The PDK used here is ASAP7 with modified .lib files: the timing, capacitance and power values were changed, while the .lef, .gds and wire RC files are unchanged. All results below are for the modified .lib, and differ from what the original PDK gives.

File: config.mk
export PLATFORM = asap7
export DESIGN_NAME = uart_tx_arbiter
export DESIGN_NICKNAME = d
export VERILOG_FILES = /design/src/rtl/uart_pkg.sv /design/src/rtl/uart_rr_pick.sv /design/src/rtl/uart_tx_arbiter.sv
export SDC_FILE = /design/constraint.sdc
export NUM_CORES = 1
export LEC_CHECK = 0
export ABC_AREA = 0
export BUFFER_PORTS_ARGS = -buffer_cell BUFx4_ASAP7_75t_R
export CORE_UTILIZATION = 50
export CORNER = TC
export DETAILED_ROUTE_END_ITERATION = 8
export PLACE_DENSITY = 0.82
export SLEW_MARGIN = 10
export SYNTH_ARGS = -nofsm -noshare
export SYNTH_HDL_FRONTEND = slang
export SYNTH_SLANG_ARGS = --single-unit
export TC_NLDM_LIB_FILES = /design/modified/asap7sc7p5t_AO_RVT_TT_nldm_211120.lib /design/modified/asap7sc7p5t_INVBUF_RVT_TT_nldm_220122.lib /design/modified/asap7sc7p5t_OA_RVT_TT_nldm_211120.lib /design/modified/asap7sc7p5t_SIMPLE_RVT_TT_nldm_211120.lib /design/modified/asap7sc7p5t_SEQ_RVT_TT_nldm_220123.lib
File: constraint.sdc
# times in ps, capacitances in fF
create_clock -name clk -period 560 [get_ports clk]
set_clock_uncertainty 20 [all_clocks]
set_input_delay 112 -clock clk [delete_from_list [all_inputs] [get_ports clk]]
set_output_delay 112 -clock clk [all_outputs]
set_load 0.5 [all_outputs]
File: src/rtl/uart_pkg.sv
// Shared types and defaults for the UART transmit arbiter.
// The optional watchdog is enabled by defining UART_ARB_TIMEOUT_EN.
package uart_pkg;

    typedef enum logic [1:0] {
        IDLE      = 2'd0,
        LAUNCH    = 2'd1,
        WAIT_BUSY = 2'd2,
        WAIT_DONE = 2'd3
    } arb_state_t;

    localparam int DEFAULT_TIMEOUT_CYC = 16;

endpackage

File: src/rtl/uart_rr_pick.sv
// Combinational round-robin picker: first valid requester after last_grant.
// Search order is last_grant+1, last_grant+2, ... wrapping modulo NUM_REQ.
module uart_rr_pick #(
    parameter int NUM_REQ = 4,
    parameter int GW      = $clog2(NUM_REQ)
) (
    input  logic [NUM_REQ-1:0] req_valid,
    input  logic [GW-1:0]      last_grant,
    output logic               found,
    output logic [GW-1:0]      index
);

    int cand;

    // Walk from the farthest offset to the nearest so the nearest valid one wins.
    always_comb begin
        found = 1'b0;
        index = '0;
        cand  = 0;
        for (int off = NUM_REQ; off >= 1; off--) begin
            cand = int'(last_grant) + off;
            if (cand >= NUM_REQ) begin
                cand = cand - NUM_REQ;
            end
            if (req_valid[cand]) begin
                found = 1'b1;
                index = cand[GW-1:0];
            end
        end
    end

endmodule

File: src/rtl/uart_tx_arbiter.sv
// Round-robin arbiter sharing one UART transmitter among NUM_REQ requesters.
// Define UART_ARB_TIMEOUT_EN to add a watchdog on tx_busy rising after a launch.
module uart_tx_arbiter
    import uart_pkg::*;
#(
    parameter int NUM_REQ     = 4,
    parameter int TIMEOUT_CYC = DEFAULT_TIMEOUT_CYC,
    parameter int GW          = $clog2(NUM_REQ)
) (
    input  logic                 clk,
    input  logic                 rst,
    input  logic [NUM_REQ-1:0]   req_valid,
    input  logic [NUM_REQ*8-1:0] req_data,
    output logic [NUM_REQ-1:0]   req_ready,
    output logic [7:0]           tx_data,
    output logic                 tx_start,
    input  logic                 tx_busy,
    output logic [GW-1:0]        grant_id,
    output logic                 active,
    output logic                 err_timeout
);

    if (NUM_REQ < 2 || NUM_REQ > 8) begin : g_bad_num_req
        $error("uart_tx_arbiter: NUM_REQ must be in 2..8");
    end
    if (TIMEOUT_CYC < 1) begin : g_bad_timeout
        $error("uart_tx_arbiter: TIMEOUT_CYC must be at least 1");
    end

    arb_state_t           state_reg, state_next;
    logic [GW-1:0]        last_grant_reg, last_grant_next;
    logic [GW-1:0]        grant_id_reg, grant_id_next;
    logic [7:0]           tx_data_reg, tx_data_next;
    logic                 tx_start_reg, tx_start_next;
    logic [NUM_REQ-1:0]   req_ready_reg, req_ready_next;
    logic                 pick_found;
    logic [GW-1:0]        pick_idx;
    logic [NUM_REQ-1:0]   pick_onehot;
    logic [7:0]           pick_byte [NUM_REQ];

`ifdef UART_ARB_TIMEOUT_EN
    localparam int WD_W = $clog2(TIMEOUT_CYC + 1);
    logic [WD_W-1:0]      wd_cnt_reg, wd_cnt_next;
    logic                 err_reg, err_next;
`endif

    uart_rr_pick #(
        .NUM_REQ (NUM_REQ),
        .GW      (GW)
    ) u_pick (
        .req_valid  (req_valid),
        .last_grant (last_grant_reg),
        .found      (pick_found),
        .index      (pick_idx)
    );

    for (genvar gi = 0; gi < NUM_REQ; gi++) begin : g_slot
        assign pick_onehot[gi] = (pick_idx == GW'(gi));
        assign pick_byte[gi]   = req_data[8*gi +: 8];
    end

    always_comb begin
        state_next      = state_reg;
        last_grant_next = last_grant_reg;
        grant_id_next   = grant_id_reg;
        tx_data_next    = tx_data_reg;
        tx_start_next   = 1'b0;
        req_ready_next  = '0;
`ifdef UART_ARB_TIMEOUT_EN
        wd_cnt_next     = '0;
        err_next        = 1'b0;
`endif
        case (state_reg)
            IDLE: begin
                if (!tx_busy && pick_found) begin
                    state_next      = LAUNCH;
                    last_grant_next = pick_idx;
                    grant_id_next   = pick_idx;
                    tx_data_next    = pick_byte[pick_idx];
                    tx_start_next   = 1'b1;
                    req_ready_next  = pick_onehot;
                end
            end
            LAUNCH: begin
                state_next = WAIT_BUSY;
            end
            WAIT_BUSY: begin
                if (tx_busy) begin
                    state_next = WAIT_DONE;
                end
`ifdef UART_ARB_TIMEOUT_EN
                // last_grant already points at the aborted requester, so it waits its turn.
                else if (wd_cnt_reg == WD_W'(TIMEOUT_CYC - 1)) begin
                    state_next = IDLE;
                    err_next   = 1'b1;
                end else begin
                    wd_cnt_next = wd_cnt_reg + 1'b1;
                end
`endif
            end
            WAIT_DONE: begin
                if (!tx_busy) begin
                    state_next = IDLE;
                end
            end
            default: begin
                state_next = IDLE;
            end
        endcase
    end

    always_ff @(posedge clk) begin
        if (rst) begin
            state_reg      <= IDLE;
            last_grant_reg <= GW'(NUM_REQ - 1);
            grant_id_reg   <= '0;
            tx_data_reg    <= 8'h00;
            tx_start_reg   <= 1'b0;
            req_ready_reg  <= '0;
`ifdef UART_ARB_TIMEOUT_EN
            wd_cnt_reg     <= '0;
            err_reg        <= 1'b0;
`endif
        end else begin
            state_reg      <= state_next;
            last_grant_reg <= last_grant_next;
            grant_id_reg   <= grant_id_next;
            tx_data_reg    <= tx_data_next;
            tx_start_reg   <= tx_start_next;
            req_ready_reg  <= req_ready_next;
`ifdef UART_ARB_TIMEOUT_EN
            wd_cnt_reg     <= wd_cnt_next;
            err_reg        <= err_next;
`endif
        end
    end

    assign req_ready = req_ready_reg;
    assign tx_start  = tx_start_reg;
    assign tx_data   = tx_data_reg;
    assign grant_id  = grant_id_reg;
    assign active    = (state_reg != IDLE);
`ifdef UART_ARB_TIMEOUT_EN
    assign err_timeout = err_reg;
`else
    assign err_timeout = 1'b0;
`endif

endmodule

File: asap7_excerpts/config.mk
# From asap7/config.mk (excerpt)
# The design's config.mk overrides what is set with ?=.
export DONT_USE_CELLS          = *x1p*_ASAP7* *xp*_ASAP7*
export DONT_USE_CELLS          += SDF* ICG*
export PLACE_DENSITY ?= 0.60
export MIN_ROUTING_LAYER       ?= M2
export MIN_CLK_ROUTING_LAYER   ?= M4
export MAX_ROUTING_LAYER       ?= M7
File: asap7_excerpts/tech.lef
# From asap7/lef/asap7_tech_1x_201209.lef (excerpt)
LAYER M2
  TYPE ROUTING ;
  DIRECTION HORIZONTAL ;
  WIDTH 0.018 ;
  PITCH 0.045 0.036 ;
END M2
LAYER M3
  TYPE ROUTING ;
  DIRECTION VERTICAL ;
  PITCH 0.036 ;
  WIDTH 0.018 ;
END M3
LAYER M4
  TYPE ROUTING ;
  DIRECTION HORIZONTAL ;
  PITCH 0.048 ;
  WIDTH 0.024 ;
END M4
LAYER M5
  TYPE ROUTING ;
  DIRECTION VERTICAL ;
  PITCH 0.048 ;
  WIDTH 0.024 ;
END M5
LAYER M6
  TYPE ROUTING ;
  DIRECTION HORIZONTAL ;
  PITCH 0.064 ;
  WIDTH 0.032 ;
END M6
LAYER M7
  TYPE ROUTING ;
  DIRECTION VERTICAL ;
  PITCH 0.064 ;
  WIDTH 0.032 ;
  TYPE ROUTING ;
  DIRECTION VERTICAL ;
END M7
# From asap7/lef/asap7sc7p5t_28_R_1x_220121a.lef (excerpt)
SITE asap7sc7p5t
  CLASS CORE ;
  SIZE 0.054 BY 0.270 ;
END asap7sc7p5t
File: asap7_excerpts/setRC.tcl
# From asap7/setRC.tcl (excerpt)
# kohm/um and fF/um, for estimates until the routed wires are extracted.
set_layer_rc -layer M2 -resistance 4.62311E-02 -capacitance 1.84542E-01
set_layer_rc -layer M3 -resistance 3.63251E-02 -capacitance 1.53955E-01
set_layer_rc -layer M4 -resistance 2.03083E-02 -capacitance 1.89434E-01
set_layer_rc -layer M5 -resistance 1.93005E-02 -capacitance 1.71593E-01
set_layer_rc -layer M6 -resistance 1.18619E-02 -capacitance 1.76146E-01
set_layer_rc -layer M7 -resistance 1.25311E-02 -capacitance 1.47030E-01
set_wire_rc -signal -resistance 3.23151E-02 -capacitance 1.73323E-01
set_wire_rc -clock -resistance 5.13971E-02 -capacitance 1.44549E-01
File: asap7_excerpts/modified/cells.lib
/* modified .lib (not the original values) */
/* An excerpt, not the whole library; the values are the modified ones that the flow read. It holds,
   for a selection of cell families, the type with the most instances after synthesis of the first
   run. It also covers part of the worst setup path after layout of the first run. Delay tables are
   given for some arcs of that path, cut to the rows and columns near its slews and loads. Of an
   arc's conditions, only those that set its delay on the path are kept. Further tables are
   examples, with their first few index points only. Units and nominal conditions, the same in each
   file, are given once. Other cells, attributes and tables are omitted. */
/* /design/modified/asap7sc7p5t_AO_RVT_TT_nldm_211120.lib (modified) */
library (asap7sc7p5t_AO_RVT_TT_nldm_211120) {
  delay_model : table_lookup;
  capacitive_load_unit (1,ff);
  leakage_power_unit : "1pW";
  time_unit : "1ps";
  voltage_unit : "1V";
  nom_voltage : 0.7;
  lu_table_template (delay_template_7x7_x1) {
    variable_1 : input_net_transition;
    variable_2 : total_output_net_capacitance;
  }
  power_lut_template (power_template_7x7_x1) {
    variable_1 : input_transition_time;
    variable_2 : total_output_net_capacitance;
  }
  cell (AO21x1_ASAP7_75t_R) {
    area : 0.08748;
    pin (Y) {
      direction : output;
      function : "(A1 * A2) + (B)";
      max_capacitance : 46.08;
      timing () {
        related_pin : "A2";
        timing_sense : positive_unate;
        timing_type : combinational;
        cell_fall (delay_template_7x7_x1) {
          index_1 ("80, 160");
          index_2 ("0.72, 1.44, 2.88");
          values ( \
            "28.459, 31.0889, 35.5209", \
            "36.13, 38.9519, 43.5172" \
          );
        }
      }
    }
    pin (A1) {
      direction : input;
      capacitance : 0.483742;
    }
    pin (A2) {
      direction : input;
      capacitance : 0.495917;
    }
    pin (B) {
      direction : input;
      capacitance : 0.496541;
    }
  }
  cell (AOI21x1_ASAP7_75t_R) {
    area : 0.11664;
    leakage_power () {
      value : 191.708;
    }
    pin (Y) {
      direction : output;
      function : "(!A1 * !B) + (!A2 * !B)";
      max_capacitance : 23.04;
      internal_power () {
        related_pin : "B";
        when : "(!A1 * !A2)";
        rise_power (power_template_7x7_x1) {
          index_1 ("5, 10");
          index_2 ("0.36, 0.72, 1.44");
          values ( \
            "0.25873, 0.262756, 0.267668", \
            "0.25287, 0.257877, 0.262407" \
          );
        }
      }
    }
    pin (A1) {
      direction : input;
      capacitance : 0.967892;
    }
    pin (A2) {
      direction : input;
      capacitance : 0.838061;
    }
    pin (B) {
      direction : input;
      capacitance : 0.986902;
    }
  }
}
/* /design/modified/asap7sc7p5t_INVBUF_RVT_TT_nldm_220122.lib (modified) */
library (asap7sc7p5t_INVBUF_RVT_TT_nldm_211120) {
  lu_table_template (delay_template_7x7_x1) {
    variable_1 : input_net_transition;
    variable_2 : total_output_net_capacitance;
  }
  cell (BUFx2_ASAP7_75t_R) {
    area : 0.0729;
    leakage_power () {
      value : 192.361;
    }
    pin (Y) {
      direction : output;
      function : "A";
      max_capacitance : 92.16;
    }
    pin (A) {
      direction : input;
      capacitance : 0.609078;
    }
  }
  cell (BUFx4_ASAP7_75t_R) {
    area : 0.10206;
    pin (Y) {
      direction : output;
      function : "A";
      max_capacitance : 184.32;
      timing () {
        related_pin : "A";
        timing_sense : positive_unate;
        timing_type : combinational;
        cell_rise (delay_template_7x7_x1) {
          index_1 ("5, 10");
          index_2 ("2.88, 5.76");
          values ( \
            "16.8687, 19.5843", \
            "18.0402, 20.8751" \
          );
        }
      }
    }
    pin (A) {
      direction : input;
      capacitance : 0.614176;
    }
  }
  cell (INVx1_ASAP7_75t_R) {
    area : 0.04374;
    leakage_power () {
      value : 85.9468;
    }
    pin (Y) {
      direction : output;
      function : "!A";
      max_capacitance : 46.08;
      timing () {
        related_pin : "A";
        timing_sense : negative_unate;
        timing_type : combinational;
        cell_rise (delay_template_7x7_x1) {
          index_1 ("5, 10, 20");
          index_2 ("0.72, 1.44");
          values ( \
            "3.868, 5.5111", \
            "4.87164, 6.5049", \
            "6.49219, 8.55042" \
          );
        }
      }
    }
    pin (A) {
      direction : input;
      capacitance : 0.52074;
    }
  }
}
/* /design/modified/asap7sc7p5t_OA_RVT_TT_nldm_211120.lib (modified) */
library (asap7sc7p5t_OA_RVT_TT_nldm_211120) {
  lu_table_template (delay_template_7x7_x1) {
    variable_1 : input_net_transition;
    variable_2 : total_output_net_capacitance;
  }
  power_lut_template (power_template_7x7_x1) {
    variable_1 : input_transition_time;
    variable_2 : total_output_net_capacitance;
  }
  cell (OA211x2_ASAP7_75t_R) {
    area : 0.11664;
    leakage_power () {
      value : 229.747;
    }
    pin (Y) {
      direction : output;
      function : "(A1 * B * C) + (A2 * B * C)";
      max_capacitance : 92.16;
      internal_power () {
        related_pin : "C";
        when : "(!A1 * A2 * B)";
        rise_power (power_template_7x7_x1) {
          index_1 ("5, 10, 20");
          index_2 ("1.44, 2.88, 5.76");
          values ( \
            "0.160557, 0.165831, 0.172569", \
            "0.158875, 0.164268, 0.171469", \
            "0.157678, 0.162657, 0.169425" \
          );
        }
      }
    }
    pin (A1) {
      direction : input;
      capacitance : 0.458806;
    }
    pin (A2) {
      direction : input;
      capacitance : 0.485894;
    }
    pin (B) {
      direction : input;
      capacitance : 0.370183;
    }
    pin (C) {
      direction : input;
      capacitance : 0.380187;
    }
  }
  cell (OA221x2_ASAP7_75t_R) {
    area : 0.23328;
    pin (Y) {
      direction : output;
      function : "(A1 * B1 * C) + (A1 * B2 * C) + (A2 * B1 * C) + (A2 * B2 * C)";
      max_capacitance : 92.16;
      timing () {
        related_pin : "A2";
        timing_sense : positive_unate;
        timing_type : combinational;
        when : "(!A1 * B1 * B2 * C)";
        cell_fall (delay_template_7x7_x1) {
          index_1 ("10, 20");
          index_2 ("1.44, 2.88");
          values ( \
            "34.354, 37.9052", \
            "36.9152, 40.4677" \
          );
        }
      }
    }
    pin (A1) {
      direction : input;
      capacitance : 0.814091;
    }
    pin (A2) {
      direction : input;
      capacitance : 0.872421;
    }
    pin (B1) {
      direction : input;
      capacitance : 0.796738;
    }
    pin (B2) {
      direction : input;
      capacitance : 0.857802;
    }
    pin (C) {
      direction : input;
      capacitance : 0.844237;
    }
  }
  cell (OA31x2_ASAP7_75t_R) {
    area : 0.2187;
    pin (Y) {
      direction : output;
      function : "(A1 * B1) + (A2 * B1) + (A3 * B1)";
      max_capacitance : 92.16;
      timing () {
        related_pin : "B1";
        timing_sense : positive_unate;
        timing_type : combinational;
        when : "(A1 * !A2 * !A3)";
        cell_rise (delay_template_7x7_x1) {
          index_1 ("5, 10");
          index_2 ("5.76, 11.52");
          values ( \
            "35.2976, 46.3208", \
            "36.4492, 47.4618" \
          );
        }
      }
    }
    pin (A1) {
      direction : input;
      capacitance : 0.828851;
    }
    pin (A2) {
      direction : input;
      capacitance : 0.833138;
    }
    pin (A3) {
      direction : input;
      capacitance : 0.999822;
    }
    pin (B1) {
      direction : input;
      capacitance : 0.471692;
    }
  }
  cell (OAI21x1_ASAP7_75t_R) {
    area : 0.11664;
    pin (Y) {
      direction : output;
      function : "(!A1 * !A2) + (!B)";
      max_capacitance : 46.08;
      timing () {
        related_pin : "B";
        timing_sense : negative_unate;
        timing_type : combinational;
        when : "(!A1 * A2)";
        cell_fall (delay_template_7x7_x1) {
          index_1 ("20, 40, 80");
          index_2 ("11.52, 23.04, 46.08");
          values ( \
            "40.1171, 69.6743, 129.237", \
            "46.2079, 75.6954, 135.015", \
            "58.3383, 88.157, 147.519" \
          );
        }
      }
    }
    pin (A1) {
      direction : input;
      capacitance : 1.04566;
    }
    pin (A2) {
      direction : input;
      capacitance : 0.895347;
    }
    pin (B) {
      direction : input;
      capacitance : 1.17565;
    }
  }
}
/* /design/modified/asap7sc7p5t_SIMPLE_RVT_TT_nldm_211120.lib (modified) */
library (asap7sc7p5t_SIMPLE_RVT_TT_nldm_211120) {
  lu_table_template (delay_template_7x7_x1) {
    variable_1 : input_net_transition;
    variable_2 : total_output_net_capacitance;
  }
  cell (AND3x1_ASAP7_75t_R) {
    area : 0.08748;
    leakage_power () {
      value : 121.92;
    }
    pin (Y) {
      direction : output;
      function : "(A * B * C)";
      max_capacitance : 46.08;
      timing () {
        related_pin : "A";
        timing_sense : positive_unate;
        timing_type : combinational;
        cell_rise (delay_template_7x7_x1) {
          index_1 ("5, 10");
          index_2 ("0.72, 1.44, 2.88");
          values ( \
            "17.0845, 20.0348, 25.0803", \
            "18.0952, 21.0824, 26.0699" \
          );
        }
      }
    }
    pin (A) {
      direction : input;
      capacitance : 0.477702;
    }
    pin (B) {
      direction : input;
      capacitance : 0.447942;
    }
    pin (C) {
      direction : input;
      capacitance : 0.447355;
    }
  }
  cell (NAND2x1_ASAP7_75t_R) {
    area : 0.08748;
    leakage_power () {
      value : 159.662;
    }
    pin (Y) {
      direction : output;
      function : "(!A) + (!B)";
      max_capacitance : 46.08;
      timing () {
        related_pin : "A";
        timing_sense : negative_unate;
        timing_type : combinational;
        cell_rise (delay_template_7x7_x1) {
          index_1 ("5, 10");
          index_2 ("0.72, 1.44");
          values ( \
            "6.33003, 8.13819", \
            "7.37642, 9.24394" \
          );
        }
      }
    }
    pin (A) {
      direction : input;
      capacitance : 1.13871;
    }
    pin (B) {
      direction : input;
      capacitance : 1.13888;
    }
  }
  cell (NOR2x1_ASAP7_75t_R) {
    area : 0.08748;
    leakage_power () {
      value : 100.117;
    }
    pin (Y) {
      direction : output;
      function : "(!A * !B)";
      max_capacitance : 46.08;
      timing () {
        related_pin : "A";
        timing_sense : negative_unate;
        timing_type : combinational;
        cell_rise (delay_template_7x7_x1) {
          index_1 ("5, 10, 20");
          index_2 ("0.72, 1.44, 2.88");
          values ( \
            "5.41275, 7.04902, 10.2725", \
            "6.28966, 7.93885, 11.1791", \
            "7.68195, 9.51706, 12.7747" \
          );
        }
      }
    }
    pin (A) {
      direction : input;
      capacitance : 0.941278;
    }
    pin (B) {
      direction : input;
      capacitance : 0.956149;
    }
  }
  cell (OR2x2_ASAP7_75t_R) {
    area : 0.08748;
    leakage_power () {
      value : 237.294;
    }
    pin (Y) {
      direction : output;
      function : "(A) + (B)";
      max_capacitance : 92.16;
      timing () {
        related_pin : "B";
        timing_sense : positive_unate;
        timing_type : combinational;
        cell_rise (delay_template_7x7_x1) {
          index_1 ("5, 10, 20, 40");
          index_2 ("1.44, 2.88, 5.76");
          values ( \
            "14.3064, 17.024, 21.8926", \
            "15.6656, 18.4309, 23.2944", \
            "18.3458, 21.0383, 25.8882", \
            "22.8055, 25.5555, 30.455" \
          );
        }
      }
    }
    pin (A) {
      direction : input;
      capacitance : 0.521919;
    }
    pin (B) {
      direction : input;
      capacitance : 0.536387;
    }
  }
  cell (TIELOx1_ASAP7_75t_R) {
    area : 0.04374;
    leakage_power () {
      value : 2.08604;
    }
    pin (L) {
      direction : output;
      function : "0";
    }
  }
}
/* /design/modified/asap7sc7p5t_SEQ_RVT_TT_nldm_220123.lib (modified) */
library (asap7sc7p5t_SEQ_RVT_TT_nldm_220123) {
  lu_table_template (delay_template_7x7) {
    variable_1 : input_net_transition;
    variable_2 : total_output_net_capacitance;
  }
  power_lut_template (passive_power_template_7x1) {
    variable_1 : input_transition_time;
  }
  cell (DFFHQNx1_ASAP7_75t_R) {
    area : 0.2916;
    leakage_power () {
      value : 399.742;
    }
    pin (QN) {
      direction : output;
      function : "IQN";
      max_capacitance : 46.08;
      timing () {
        related_pin : "CLK";
        timing_sense : non_unate;
        timing_type : rising_edge;
        cell_rise (delay_template_7x7) {
          index_1 ("5, 10");
          index_2 ("0.72, 1.44, 2.88");
          values ( \
            "47.8233, 52.7937, 60.8888", \
            "49.5835, 54.5595, 62.6564" \
          );
        }
      }
    }
    pin (CLK) {
      direction : input;
      capacitance : 0.455747;
      internal_power () {
        when : "(!D * !QN)";
        fall_power (passive_power_template_7x1) {
          index_1 ("5, 10, 20");
          values ( \
            "0.786157, 0.781455, 0.773373" \
          );
        }
      }
    }
    pin (D) {
      direction : input;
      capacitance : 0.536469;
    }
    ff (IQN,IQNN) {
      clocked_on : "CLK";
      next_state : "!D";
    }
  }
}
Results with the modified .lib:
; ---- Cells and area after synthesis of the first run, for the excerpt's cell types
[synth_cells_by_type]
columns = lib_cell, n, total_area_um2
row1 = INVx1, 23, 1.006
row2 = DFFHQNx1, 19, 5.540
row3 = OA211x2, 16, 1.866
row4 = AOI21x1, 14, 1.633
row5 = AO21x1, 13, 1.137
row6 = BUFx2, 7, 0.510
row7 = AND3x1, 5, 0.437
row8 = OAI21x1, 3, 0.350
row9 = NAND2x1, 3, 0.262
row10 = NOR2x1, 3, 0.262
row11 = OR2x2, 3, 0.262
row12 = OA221x2, 1, 0.233
row13 = OA31x2, 1, 0.219
row14 = TIELOx1, 1, 0.044
row15 = other types (12), 27, 3.441
row16 = all cells, 139, 17.204

; ---- Cell delays on the worst setup path of the routed design of the first run
; With extracted wires. A load is pins plus wire; the timer also models wire resistance, so a delay can differ from the table's value at that load.
[layout_launch]
path_type = input -> register
input_arrival_ps = 112.0
[layout_arcs]
columns = lib_cell, arc, edges, input_wire_delay_ps, input_slew_ps, load_cap_fF, arc_delay_ps, out_arrival_ps
row1 = BUFx4, A->Y, rise->rise, 0.0, 0.1, 3.92, 16.5, 128.5
row2 = OR2x2, B->Y, rise->rise, 0.6, 11.6, 0.73, 14.7, 143.8
row3 = OA31x2, B1->Y, rise->rise, 0.1, 6.4, 9.37, 41.9, 185.8
row4 = OAI21x1, B->Y, rise->fall, 0.9, 45.5, 15.85, 57.8, 244.6
row5 = AO21x1, A2->Y, fall->fall, 0.7, 103.9, 1.07, 32.0, 277.3
row6 = OA221x2, A2->Y, fall->fall, 0.1, 11.7, 0.57, 32.6, 310.1
[layout_capture]
t_arrival_ps = 310.1
required_ps = 568.9
slack_ps = 258.8

Results with the modified .lib:
==> results of run 1 <==
==> synthesized netlist by cell type <==
| cell | number | area (um2) |
|---|---|---|
| INVx1 | 23 | 1.006 |
| DFFHQNx1 | 19 | 5.540 |
| OA211x2 | 16 | 1.866 |
| AOI21x1 | 14 | 1.633 |
| AO21x1 | 13 | 1.137 |
| AOI221x1 | 7 | 1.429 |
| BUFx2 | 7 | 0.5103 |
| AND3x1 | 5 | 0.4374 |
| AND2x2 | 4 | 0.3499 |
| OA21x2 | 4 | 0.4082 |
| NAND2x1 | 3 | 0.2624 |
| NOR2x1 | 3 | 0.2624 |
| OAI21x1 | 3 | 0.3499 |
| OR2x2 | 3 | 0.2624 |
| BUFx3 | 2 | 0.1750 |
| OR3x1 | 2 | 0.1750 |
| OR4x1 | 2 | 0.2041 |
| AND4x1 | 1 | 0.1021 |
| AO221x1 | 1 | 0.1458 |
| AO22x1 | 1 | 0.1312 |
| BUFx6f | 1 | 0.1458 |
| INVx2 | 1 | 0.05832 |
| OA221x2 | 1 | 0.2333 |
| OA31x2 | 1 | 0.2187 |
| OR4x2 | 1 | 0.1166 |
| TIELOx1 | 1 | 0.04374 |
==> power by group through the flow <==
stage	sequential (mW)	combinational, mW	clock (mW)
CTS	0.0650	0.0389	0.0216
finish	0.0650	0.0387	0.0214
floorplan	0.0668	0.0260	0
global route	0.0652	0.0406	0.0230
detailed placement	0.0672	0.0388	0
global placement	0.0671	0.0381	0
==> area by class of cell <==
type	count	area [um2]
flip-flops and latches	19	5.540
repair buffers	54	5.511
inverters	24	1.064
well taps	42	1.225
tie cells	1	0.04374
multi-input cells	85	9.725
fillers	193	9.594
clock buffers	4	0.3645
==> worst min path at each step <==
stage / startpoint / endpoint / slack (ps) / cells after the start
after floorplan: tx_data[0] / tx_data[0] / 39 / 2
after global placement: tx_data[3] / tx_data[3] / 41 / 2
after detailed placement: tx_data[5] / tx_data[5] / 42 / 2
after CTS: tx_data[3] / tx_data[3] / 42 / 2
after global routing: tx_data[2] / tx_data[2] / 45 / 2
final: tx_data[3] / tx_data[3] / 42 / 2
==> cell families (layout without fill, tap and decap cells) <==
group	Yosys count	in the layout	share of synthesized area (%)
AOI/OAI and AO/OA	61	61	43.90
buffers and inverters	34	82	11.02
DFF	19	19	32.20
other	1	1	0.2542
and+or+nand+nor	24	24	12.63
==> cell usage in the layout (no fill, tap or decap), drive strengths merged <==
master	synthesis	routed
BUF	10	58
INV	24	24
DFFHQN	19	19
OA211	16	16
AOI21	14	14
AO21	13	13
AOI221	7	7
AND3	5	5
AND2	4	4
OA21	4	4
NAND2	3	3
OR2	3	3
OAI21	3	3
NOR2	3	3
OR4	3	3
OR3	2	2
AND4	1	1
AO22	1	1
AO221	1	1
OA31	1	1
OA221	1	1
TIELO	1	1
==> routing by layer <==
layer	share of wire [%]	vias up	routed length, um
M5	6.3	0	24
M7	0	-	0
M3	48	86	181
M6	0	0	0
M1	-	588	-
M2	36	745	138
M4	8.7	30	33
==> worst min-delay path: stages (launching register included) <==
cell and delay, ps:
DFFHQNx1 54, AO21x1 16, AOI221x1 8
==> impl_metrics.tcl, run 1 <==
set metrics [dict create \
    drt-initial-drc-count 25 \
    gr-usage-all-layers_pct 7.874 \
    synth.distinct_cells 26 \
    rows 21 \
    grt_setup_unrepaired "no" \
    reg2reg_to "tx_data[6]" \
    drt-total-wl_um 379 \
    worstRegToRegCells 5 \
    timing.final.crit_share_pct 53.78 \
    hold_viol 0 \
    cts_root_buf "BUFx2" \
    synth_seq_cells 19 \
    swShare_pct 25.80 \
    maxCapViolations 0 \
    path_buf_inv 1 \
    slowest_delay_ps 58 \
    ir_worst_vdd_mv 3.076 \
    setup_slack_ps 258.8 \
    pwr-share-seq_pct 52.0 \
    htreeDepth 1 \
    die_h_um 7.865 \
    num_vias 1449 \
    wl_per_cell_um 1.655 \
    clk_path_buf_depth 2 \
    arrival_ps 310 \
    synth_fp_nets 178 \
    initial_core_util_pct 52.03 \
    place_area_um2 23.11 \
    area_growth_syn_to_layout_pct 36.44 \
    hold_class "reg -> reg" \
    ff2ff_setup_slack_ps 271 \
    gp_congestion 0.4759 \
    tightestPinTransition_ps 138.6 \
    crit_family "compound AO/OA/AOI/OAI gates" \
    max_freq_ghz 3.320 \
    drtPass1Iterations 2 \
    cp.depth 6 \
    ant_nets 0 \
    hold-worst-slack_ps 41.90 \
    slew_headroom_pct 56.69 \
    critPathLaunchType "primary input" \
    syn_area_per_cell_um2 0.1238 \
    grt_pass1_vias 1374 \
    period_needed_ps 301.2 \
    antenna_cells 0 \
    clkPwrFrac_pct 17.1 \
    post-place-ws_ps 226.3 \
    path_clk_slew_ps 22 \
    top_usage_layer "M2" \
    clock-sinks 19 \
    die_w_um 7.865 \
    dp.cells 225 \
    grt_max_degree 19 \
    route.detailed.drc 0 \
    p_comb_share_pct 30.9 \
    cts.repair_timing.setup_buffer_count 0 \
    setup_viol 0 \
    core_area_um2 33.07 \
    design_area_um2 23.47 \
    dieArea_um2 61.86 \
    largest_register_ffs 8 \
    grt_pass1_wl_um 611 \
    reg2reg_from "last_grant_reg[1]" \
    syn_area_um2 17.20 \
    crit_slowest_cell "OAI21x1" \
    worstSetupPathType "in -> reg" \
    crit_path_start "req_valid[3]" \
    gr-usage-m4_pct 2.708 \
    fin_nets 227 \
    crit_path_end_kind "flip-flop" \
    utilization_pct 70.99 \
    worstPathMaxFanout 18 \
    seq_area_frac_synth_pct 32.20 \
    vias_per_cell 6.328 \
    drv_slew 0 \
    cts_tree "built" \
    fin_setup_tns_ps 0 \
    ys.warnings.count 1 \
    status "completed" \
    pin_count 56 \
    critPathRequiredTime_ps 569 \
    p_switching_mw 0.03228 \
    post_cts_resized 0 \
    leakage_nw 30.85 \
    port_buffers 54 \
    final_layout_size_suffix_gt1_share_pct 47.59 \
    cts_buffers 3 \
    grt.m2_usage_pct 16.41 \
    power.total_mw 0.1251 \
    path_cells "BUFx4, OR2x2, OA31x2, OAI21x1, AO21x1, OA221x2" \
    worstSkewPairLatency_ps 32 \
    fin_cells 229 \
    cts_hold_buf 0 \
    syn_inst 139 \
    endpoint "tx_data[6]" \
    gr-total-overflow 0 \
    place_hpwl_um 320.8 \
    m3_usage_pct 15.80 \
    internal-power_mw 0.09282 \
    power_density_mw_per_mm2 5331 \
]
Note: power is estimated with default switching activity, not from simulation.
==> inputs of run 2 (changes only) <==
--- a/config.mk
+++ b/config.mk
@@ -7,10 +7,10 @@
 export LEC_CHECK = 0
 export ABC_AREA = 0
 export BUFFER_PORTS_ARGS = -buffer_cell BUFx4_ASAP7_75t_R
-export CORE_UTILIZATION = 50
+export CORE_UTILIZATION = 44
 export CORNER = TC
 export DETAILED_ROUTE_END_ITERATION = 8
-export PLACE_DENSITY = 0.82
+export PLACE_DENSITY = 0.77
 export SLEW_MARGIN = 10
 export SYNTH_ARGS = -nofsm -noshare
 export SYNTH_HDL_FRONTEND = slang
==> constraint.sdc (replaced) <==
# times in ps, capacitances in fF
create_clock -name clk -period 250 [get_ports clk]
set_clock_uncertainty 20 [all_clocks]
set_input_delay 50 -clock clk [delete_from_list [all_inputs] [get_ports clk]]
set_output_delay 50 -clock clk [all_outputs]
set_load 0.5 [all_outputs]
Results with the modified .lib:
==> impl_metrics.tcl, run 2 (synthesis gave the netlist of run 1 again) <==
set metrics [dict create \
    swShare_pct 26.03 \
    vias_per_cell 6.270 \
    cts_root_buf "BUFx2" \
    whs_path_depth 2 \
    drt-initial-drc-count 20 \
    ant_nets 0 \
    core_area_um2 36.89 \
    final_layout_size_suffix_gt1_share_pct 49.22 \
    crit_path_end_kind "flip-flop" \
    cts_buffers 3 \
    reg2reg_from "last_grant_reg[1]" \
    final_cell_mix "54 x BUFx4, 23 x INVx1, 19 x DFFHQNx1, 16 x OA211x2, 14 x AOI21x1" \
    grt_pass1_wl_um 638 \
    hold_path_end "state_reg[0]" \
    slew_headroom_pct 85.02 \
    drv_slew 0 \
    p_switching_mw 0.07439 \
    grt_pass1_vias 1497 \
    gr-total-overflow 0 \
    grt_setup_unrepaired "no" \
    fill_cells 200 \
    dr.max_layer_used "M5" \
    rows 22 \
    maxCapViolations 0 \
    wl_m2_um 129 \
    arrival_ps 242 \
    critPathLaunchType "flip-flop" \
    post_cts_resized 0 \
    min-delay-start "rst" \
    final_common_cell "BUFx4" \
    die_h_um 8.253 \
    gp_congestion 0.5026 \
    critPathRequiredTime_ps 262 \
    fin_nets 233 \
    die_w_um 8.253 \
    path_clk_slew_ps 25 \
    setup_viol 0 \
    ir_worst_vdd_mv 3.411 \
    max_freq_ghz 4.348 \
    internal-power_mw 0.2114 \
    route.detailed.drc 0 \
    area_growth_syn_to_layout_pct 40.17 \
    clk_path_buf_depth 2 \
    pwr-share-seq_pct 50.7 \
    design_area_um2 24.12 \
    hold_viol 0 \
    cts_tree "built" \
    cts.repair_timing.setup_buffer_count 0 \
    worstPathMaxFanout 8 \
    worstRegToRegCells 5 \
    port_buffers 54 \
    power.total_mw 0.2858 \
    place_hpwl_um 339 \
    place_area_um2 23.75 \
    hold_class "in -> reg" \
    initial_core_util_pct 46.64 \
    dieArea_um2 68.11 \
    fin_setup_tns_ps 0 \
    gr-usage-all-layers_pct 7.318 \
    htreeDepth 1 \
    drtPass1Iterations 2 \
    leakage_nw 32.12 \
    wl_per_cell_um 1.620 \
    num_vias 1486 \
    drt-total-wl_um 384 \
    power_density_mw_per_mm2 11850 \
    post-place-ws_ps 20.75 \
    clkPwrFrac_pct 17.2 \
    reg2reg_to "grant_id[0]" \
    grt_max_degree 16 \
    worstSetupPathType "reg -> reg" \
    status "completed" \
    pin_count 56 \
    largest_register_ffs 8 \
    p_comb_share_pct 32.1 \
    ff2ff_setup_slack_ps 20 \
    utilization_pct 65.38 \
    clock-sinks 19 \
    timing.final.crit_share_pct 92.00 \
    period_needed_ps 230.0 \
    wl_m4_um 42 \
    tightestPinTransition_ps 47.93 \
    worstSkewPairLatency_ps 33 \
    dr_wl_m3_um 179 \
    cts_hold_buf 0 \
    antenna_cells 0 \
    setup_slack_ps 19.99 \
]
[run 2: changes by cell type in the layout (fill, tap and decap cells not counted), sizes merged]
cell / previous run / this run
BUF: 58 / 64
[run 2: critical path, cell delays in order, from the launching register on]
cell and delay [ps]:
DFFHQNx1 70, AND2x2 24, AO21x1 17, AO221x1 38, OR2x2 28, OA211x2 32
[run 2: cell type report]
| cell class | instances | area, um2 | share of cell area (%) |
|---|---|---|---|
| tap | 44 | 1.283 | 5.320 |
| multi-input combinational | 85 | 9.725 | 40.33 |
| clock buffer | 4 | 0.3645 | 1.511 |
| sequential | 19 | 5.540 | 22.97 |
| inverter | 24 | 1.064 | 4.414 |
| tie | 1 | 0.04374 | 0.1814 |
| timing repair buffer | 60 | 6.094 | 25.27 |
[run 2: layer usage]
metal,GRT usage (%),vias to the layer above
M7,0,-
M1,-,600
M6,0,0
M5,4.317,0
M4,2.764,29
M3,14.64,101
M2,14.17,756
[run 2: worst max-delay path by stage]
stage,depth (start not counted),start,endpoint
6_report,5,last_grant_reg[1],grant_id[0]
2_1_floorplan,6,last_grant_reg[0],req_ready[2]
4_1_cts,5,last_grant_reg[1],grant_id[0]
3_5_place_dp,6,req_valid[3],grant_id[0]
3_3_place_gp,6,req_valid[3],tx_data[6]
5_1_grt,5,last_grant_reg[1],tx_data[6]
[run 2: metrics by stage]
step / hold WS [ps] / instances
4_1_cts: 6.987 / 237
3_5_place_dp: 41.44 / 233
6_report: 7.331 / 237
2_1_floorplan: 33.88 / 139
3_3_place_gp: 40.92 / 233
5_1_grt: 6.883 / 237
[run 2: power groups by stage]
stage | Clock [mW] | Combinational, mW | Sequential, mW
floorplan | 0 | 0.0583 | 0.150
global placement | 0 | 0.0909 | 0.150
detailed placement | 0 | 0.0922 | 0.150
CTS | 0.0497 | 0.0924 | 0.145
global route | 0.0520 | 0.0966 | 0.145
finish | 0.0492 | 0.0916 | 0.145
==> inputs of run 3 (changes only) <==
--- a/config.mk
+++ b/config.mk
@@ -7,6 +7,7 @@
 export LEC_CHECK = 0
 export ABC_AREA = 0
 export BUFFER_PORTS_ARGS = -buffer_cell BUFx4_ASAP7_75t_R
+export CORE_MARGIN = 1.5
 export CORE_UTILIZATION = 44
 export CORNER = TC
 export DETAILED_ROUTE_END_ITERATION = 8
Results with the modified .lib:
==> impl_metrics.tcl, run 3 (synthesis gave the netlist of run 1 again) <==
set metrics [dict create \
    max_freq_ghz 4.432 \
    hold_viol 0 \
    clk_path_buf_depth 2 \
    final_cell_mix "54 x BUFx4, 24 x INVx1, 19 x DFFHQNx1, 16 x OA211x2, 14 x AOI21x1" \
    place_hpwl_um 347.2 \
    timing.final.crit_share_pct 90.26 \
    ff2ff_setup_slack_ps 24 \
    pin_count 56 \
    grt_setup_unrepaired "no" \
    internal-power_mw 0.2036 \
    vias_per_cell 6.050 \
    htreeDepth 1 \
    drv_slew 0 \
    clkPwrFrac_pct 14.0 \
    die_w_um 9.253 \
    cts_hold_buf 0 \
    wl_per_cell_um 1.681 \
    cts_buffers 3 \
    hold_class "in -> reg" \
    min-delay-start "rst" \
    cts_root_buf "BUFx2" \
    grt_max_degree 16 \
    largest_register_ffs 8 \
    leakage_nw 32.03 \
    wl_m4_um 35 \
    crit_path_end_kind "flip-flop" \
    reg2reg_from "last_grant_reg[1]" \
    worstSkewPairLatency_ps 32 \
    pwr-share-seq_pct 52.5 \
    rows 22 \
    critPathLaunchType "flip-flop" \
    p_comb_share_pct 33.5 \
    reg2reg_to "tx_data[6]" \
    gr-total-overflow 0 \
    core_area_um2 36.89 \
    drt-initial-drc-count 23 \
    antenna_cells 0 \
    clock-sinks 19 \
    period_needed_ps 225.6 \
    crit_path_start "last_grant_reg[1]" \
    status "completed" \
    wl_m2_um 158 \
    drtPass1Iterations 2 \
    die_h_um 9.253 \
    worstSetupPathType "reg -> reg" \
    worstRegToRegCells 5 \
    ant_nets 0 \
    final_layout_size_suffix_gt1_share_pct 48.97 \
    worstPathMaxFanout 15 \
    path_clk_slew_ps 23 \
    hold_path_end "state_reg[0]" \
    num_vias 1440 \
    critPathRequiredTime_ps 254 \
    port_buffers 54 \
    arrival_ps 229 \
    gp_congestion 0.5094 \
    ir_worst_vdd_mv 3.131 \
    setup_viol 0 \
    fin_nets 234 \
    power.total_mw 0.2765 \
    slew_headroom_pct 84.33 \
    initial_core_util_pct 46.64 \
    area_growth_syn_to_layout_pct 40.09 \
    tightestPinTransition_ps 50.14 \
    maxCapViolations 0 \
    grt_pass1_vias 1443 \
    route.detailed.drc 0 \
    dr_wl_m3_um 181 \
    post_cts_resized 0 \
    final_common_cell "BUFx4" \
    drt-total-wl_um 400 \
    p_switching_mw 0.07286 \
    gr-usage-all-layers_pct 5.883 \
    cts.repair_timing.setup_buffer_count 0 \
    swShare_pct 26.35 \
    dieArea_um2 85.62 \
    grt_pass1_wl_um 678 \
    power_density_mw_per_mm2 11470 \
    whs_path_depth 2 \
    fin_setup_tns_ps 0 \
    cts_tree "built" \
]
-- run 3: layout make-up --
cell class / count / area (um2)
clock inverter: 1 / 0.04374
tap: 44 / 1.283
inverter: 24 / 1.064
sequential: 19 / 5.540
timing repair buffer: 61 / 6.182
clock buffer: 3 / 0.2187
tie: 1 / 0.04374
multi-input combinational: 85 / 9.725
fill: 203 / 12.79
-- run 3: critical path, cell delays in order (launching register included) --
cell and delay (ps):
DFFHQNx1 72, OA31x2 40, BUFx3 19, OA21x2 27, AO21x1 18, OA221x2 19
-- run 3: worst max path at each step --
stage	cells past startpoint	endpoint
after floorplan	6	req_ready[2]
after global placement	7	tx_data[6]
after detailed placement	7	tx_data[6]
after CTS	5	tx_data[6]
after global routing	5	tx_data[6]
final	5	tx_data[6]
-- run 3: power by group through the flow --
stage	clock, mW	sequential, mW	combinational [mW]
after global placement	0	0.150	0.0921
after floorplan	0	0.150	0.0583
final	0.0387	0.145	0.0926
after global routing	0.0419	0.145	0.0979
after CTS	0.0392	0.145	0.0935
after detailed placement	0	0.150	0.0933
-- run 3: stage by stage --
step	util, %	hold slack (ps)	cell area, um2	cells	worst slack, ps
global placement	64.62	41.00	23.84	234	23.14
detailed placement	64.62	41.86	23.84	234	19.68
CTS	65.34	8.423	24.10	238	25.04
floorplan	-	33.88	17.20	139	18.37
global route	65.34	7.516	24.10	238	18.55
finish	65.34	9.347	24.10	238	24.36
-- run 3: metal layers --
layer  global-route usage (%)  share of wire (%)
M2                      12.52                 40
M7                          0                  0
M6                          0                  0
M4                      2.674                8.8
M3                      10.80                 45
M5                      2.915                6.0
